[src/rtl/serial_adder.sv]
// Bit-serial WIDTH-bit adder: one full-adder cell plus a carry flop, LSB first.
// Accepts operands on start while idle, streams one sum bit per clock, then
// presents the parallel sum and carry-out with a one-cycle done pulse.
// Optional build macro SERIAL_ADDER_SUB_EN adds a sub_i input and a borrow_o
// output so the same cell computes a - b (b inverted, carry-in 1).
module serial_adder #(
  parameter int unsigned WIDTH = 8
) (
  input  logic             clk,
  input  logic             rst_n,
  input  logic             start_i,
`ifdef SERIAL_ADDER_SUB_EN
  input  logic             sub_i,
  output logic             borrow_o,
`endif
  input  logic [WIDTH-1:0] a_i,
  input  logic [WIDTH-1:0] b_i,
  output logic             busy_o,
  output logic             sum_bit_o,
  output logic             sum_bit_valid_o,
  output logic [WIDTH-1:0] sum_o,
  output logic             cout_o,
  output logic             done_o
);

  localparam int unsigned CntW = (WIDTH > 1) ? $clog2(WIDTH) : 1;

  typedef enum logic [0:0] {StIdle, StRun} state_e;

  state_e           state_q;
  logic [WIDTH-1:0] a_sh_q;
  logic [WIDTH-1:0] b_sh_q;
  logic             carry_q;
  logic [CntW-1:0]  cnt_q;
  logic             busy_q;
  logic             sum_bit_q;
  logic             sum_bit_valid_q;
  logic [WIDTH-1:0] sum_q;
  logic             cout_q;
  logic             done_q;

  logic             s_d;
  logic             c_d;
  logic             last_d;
  logic [WIDTH-1:0] sum_bit_mask_d;

`ifdef SERIAL_ADDER_SUB_EN
  logic             sub_q;
  logic             borrow_q;
`endif

  // Full-adder cell on the current LSBs, plus last-bit detect.
  always_comb begin
    s_d            = a_sh_q[0] ^ b_sh_q[0] ^ carry_q;
    c_d            = (a_sh_q[0] & b_sh_q[0]) | (a_sh_q[0] & carry_q) | (b_sh_q[0] & carry_q);
    last_d         = (cnt_q == CntW'(WIDTH - 1));
    sum_bit_mask_d = WIDTH'(s_d) << cnt_q;
  end

  // Control FSM with all outputs registered.
  always_ff @(posedge clk or negedge rst_n) begin
    if (!rst_n) begin
      state_q         <= StIdle;
      a_sh_q          <= '0;
      b_sh_q          <= '0;
      carry_q         <= 1'b0;
      cnt_q           <= '0;
      busy_q          <= 1'b0;
      sum_bit_q       <= 1'b0;
      sum_bit_valid_q <= 1'b0;
      sum_q           <= '0;
      cout_q          <= 1'b0;
      done_q          <= 1'b0;
`ifdef SERIAL_ADDER_SUB_EN
      sub_q           <= 1'b0;
      borrow_q        <= 1'b0;
`endif
    end else begin
      unique case (state_q)
        StIdle: begin
          // Done and the streamed bit only live for one cycle.
          done_q          <= 1'b0;
          sum_bit_q       <= 1'b0;
          sum_bit_valid_q <= 1'b0;
          if (start_i) begin
            a_sh_q  <= a_i;
            cnt_q   <= '0;
            sum_q   <= '0;
            cout_q  <= 1'b0;
            busy_q  <= 1'b1;
            state_q <= StRun;
`ifdef SERIAL_ADDER_SUB_EN
            // Two's-complement subtract: invert b, carry-in of one.
            b_sh_q   <= sub_i ? ~b_i : b_i;
            carry_q  <= sub_i;
            sub_q    <= sub_i;
            borrow_q <= 1'b0;
`else
            b_sh_q  <= b_i;
            carry_q <= 1'b0;
`endif
          end
        end
        StRun: begin
          sum_bit_q       <= s_d;
          sum_bit_valid_q <= 1'b1;
          sum_q           <= sum_q | sum_bit_mask_d;
          carry_q         <= c_d;
          a_sh_q          <= a_sh_q >> 1;
          b_sh_q          <= b_sh_q >> 1;
          cnt_q           <= cnt_q + 1'b1;
          if (last_d) begin
            cout_q  <= c_d;
            done_q  <= 1'b1;
            busy_q  <= 1'b0;
            state_q <= StIdle;
`ifdef SERIAL_ADDER_SUB_EN
            borrow_q <= sub_q & ~c_d;
`endif
          end
        end
        default: state_q <= StIdle;
      endcase
    end
  end

  assign busy_o          = busy_q;
  assign sum_bit_o       = sum_bit_q;
  assign sum_bit_valid_o = sum_bit_valid_q;
  assign sum_o           = sum_q;
  assign cout_o          = cout_q;
  assign done_o          = done_q;
`ifdef SERIAL_ADDER_SUB_EN
  assign borrow_o        = borrow_q;
`endif

endmodule

[config.mk]
export PLATFORM = asap7
export DESIGN_NAME = serial_adder
export DESIGN_NICKNAME = d
export VERILOG_FILES = /design/src/rtl/serial_adder.sv
export SDC_FILE = /design/constraint.sdc
export NUM_CORES = 1
export LEC_CHECK = 0
export BUFFER_PORTS_ARGS = -buffer_cell BUFx4_ASAP7_75t_R
export CORE_UTILIZATION = 35
export CORNER = WC
export DETAILED_ROUTE_END_ITERATION = 8
export GPL_TIMING_DRIVEN = 0
export PLACE_DENSITY = 0.66
export SYNTH_ARGS = -nofsm -noshare
export SYNTH_HDL_FRONTEND = slang
export SYNTH_SLANG_ARGS = --single-unit
[constraint.sdc]
# times in ps, capacitances in fF
create_clock -name clk -period 405 [get_ports clk]
set_input_delay 101.25 -clock clk [delete_from_list [all_inputs] [get_ports clk]]
set_output_delay 101.25 -clock clk [all_outputs]
set_load 3 [all_outputs]
==> impl_results.md <==
* Outcome: complete, no violations
* F_max at 2.71 GHz
* Cell type contributing the most total cell area after synthesis: DFFASRHQNx1
* Startpoint-to-endpoint class of the critical path: flip-flop to flip-flop
* Max Fanout on Critical Path at 6
* Yosys Warn Count at 1
* Placed Cells incl. Taps at roughly 270
* Final slew viol count at 0
* Syn-to-layout area delta at 29.0%
* Worst-case headroom to the max-slew limit at between 60% and 70%
* Path type of the worst min-delay path: input port to async pin
* Setup TNS Final at 0 ps
* Per-cell routed wire length at approximately 1.5 um
* Post-CTS setup repair buffer count at 0
* Clock skew after layout at roughly 6.2 ps
* Post-DR vias/cell at approximately 5.7
* Wire length of the first global-routing pass at ~700 um
* Commonest non-fill, non-tap cells in the layout: 34 x DFFASRHQNx1, 34 x TIEHIx1, 31 x BUFx4
* Number of violations reported at the end of detailed-routing iteration 0 at 37
* Overall power after layout at 0.386 mW
* Final weighted congestion in routability-driven placement at between 0.5 and 0.6
* Actual slew at the worst max-slew pin at roughly 120 ps
* Number of global-route vias before repair at 1564
* Number of buffers created by CTS at 5
* Final clock period utilization by the worst path at between 90% and 100%
* Row cnt at 30
* Combined buffer and inverter count along the critical path at 0
* Die Area at between 100 and 150 um2
* Horizontal die dimension at roughly 10 um
* Half-perimeter wire length after detailed placement at just over 300 um
* Die Ht at between 10 and 15 um
* Maximum VDD drop at between 2 and 2.5 mV
* Synth area leaders: DFFASRHQNx1 54%, OA211x2 7.8%, NAND2x1 7.7%
* Hold buffer count at cts at 0
* Synthesis-stage register bit count at 34
* Number of gates resized after CTS at 0
* Count of TritonRoute iterations in the first routing pass at 3
* DRC violations left at 0
* Global router's overall resource usage at 5.42%
* Largest net degree at the start of global routing at 35
* Number of antenna cells inserted at 0
* Area of the mapped netlist at approximately 24 um2
* Maximum buffer depth of the clock tree at 2
* Clock-pin slew of the registers on the worst-case setup and hold paths at around 43 ps
* Share of Yosys cell area claimed by the top area cell type at between 50 and 60%
* Non-filler cells in the finished layout at ~280
* Leakage Power at ~290 nW
* Number of primary I/O pins at 32
* Minimum period implied by the final worst setup slack at around 370 ps
* Final Routed Wirelength at slightly above 400 um
* Via count at approximately 1600
* CTS Root Buffer Type: BUFx2
* Cell-by-cell trace of the critical path: XNOR2x1, XNOR2x1, OR5x1, OAI21x1
* Part of the Yosys area used for sequential elements at between 50% and 60%
* Max cap viols at 0
* Core Box Area at 66.5 um2
* Number of library cell types mapped by synthesis at 22
* Crit-path leading delay family: flip-flops
* Worst hold slack across all endpoints at between 40 and 50 ps
* Global-route congestion overflow total at 0
* Power Dens Cells at 12600 nW/um2
* Clock tree from TritonCTS: built
* Required time of the critical path at between 400 and 500 ps
* Sort of element at the end of the critical path: flip-flop
* Number of setup violations in the final report at 0
* WL M4 at ~40 um
* Worst skew pair latency at ~73 ps
* Share of post-route cells with drive strength above 1 at between 30% and 40%
* Most numerous cell on the critical path: XNOR2x1
* Gate Count Post-Synth at around 150
* Mean cell area of the mapped netlist at between 0.15 and 0.2 um2
* Number of buffers inserted by port buffering at 31
* Worst path slowest cell: DFFASRHQNx1
* M2 Routed Length at 150 um
* Count of antenna-violating nets left after detailed routing at 0
* Number of fill cells at roughly 370
* Setup crit start kind: flip-flop
* Data arrival time of the worst path at between 400 and 500 ps
* Count of final hold-check violations at 0
* Layout Utilization at between 40% and 50%
* Clock net sink count at 34
* Setup repair after global routing missed its margin: no
* M3 wire len at between 200 and 250 um
* Initial core utilization at between 30% and 40%
* Slowest Stage Delay on Critical Path at 124 ps
* Htree depth at 2
* Post-layout nets at 238
[layout make-up]
cell class	instances	area [um2]	area share, %
Sequential cell	34	12.9	42.0
Tie cell	34	1.49	4.84
Multi-Input combinational cell	80	8.73	28.4
Timing Repair Buffer	31	3.16	10.3
Inverter	18	0.962	3.13
Tap cell	60	1.75	5.70
Buffer	15	1.18	3.85
Clock buffer	6	0.539	1.76
[final timing paths]
path | startpoint | end | slack [ps] | cells past startpoint
max in group asynchronous | rst_n | a_sh_q[3] | 324 | 1
worst max-delay path | carry_q | sum_o[5] | 36 | 4
worst max register to register | carry_q | sum_o[5] | 36 | 4
worst min-delay path | rst_n | sum_o[5] | 43 | 1
min in group clk | a_sh_q[2] | a_sh_q[1] | 76 | 1
worst min register to register | a_sh_q[2] | a_sh_q[1] | 76 | 1
[registers in the layout (all words and copies together), names as in the netlist]
signal / cells
done_o: 1
sum_bit_o: 1
b_sh_q: 8
state_q: 1
sum_bit_valid_o: 1
a_sh_q: 8
sum_o: 8
cnt_q: 3
busy_o: 1
carry_q: 1
cout_o: 1
[worst reg2reg max path: cells and delay by family, from the launching register on]
kind	cells	stage delay, ps
and+or+nand+nor	1	89
AOI/OAI and AO/OA	1	16
xor gates and xnor gates	2	110
DFF	1	124
[per-stage QoR]
step	setup WS, ps	area, um2
final	36.1	30.7
after global routing	25.6	30.7
after CTS	35.2	30.7
after detailed placement	36.7	30.2
after global placement	39.1	30.2
after floorplan	58.3	25.3
[logic make-up after synthesis]
logic type,Yosys count,share of synthesized area (%)
AO/OA/AOI/OAI,46,22.7
XOR/XNOR,2,1.47
adder cells (fa/ha/maj),1,0.551
buffers and inverters,33,9.00
flip-flops,34,54.1
other,1,0.184
AND/OR/NAND/NOR,31,12.0
[cells in the mapped netlist, drive strengths merged]
master,number
AND2,2
AO21,2
AO32,4
AOI21,13
BUF,15
DFFASRHQN,34
INV,18
MAJ,1
NAND2,21
NOR2,3
OA21,2
OA211,16
OAI21,5
OAI22,4
OR3,1
OR4,2
OR5,2
TIEHI,1
XNOR2,2
[power by group]
part           internal [mW]  switching (mW)  leakage [nW]
clock network         0.0164          0.0229          8.02
registers              0.128          0.0279          79.0
logic                 0.0949          0.0965           198
[per-layer routing]
metal / GRT usage (%) / share of wire [%] / vias up
M7: 0 / 0 / -
M6: 0 / 0 / 0
M5: 1.50 / 3.4 / 0
M4: 2.76 / 9.7 / 17
M3: 10.9 / 50 / 82
M2: 11.3 / 36 / 879
M1: - / - / 600
No activity file was read; power rests on OpenSTA's default activity.
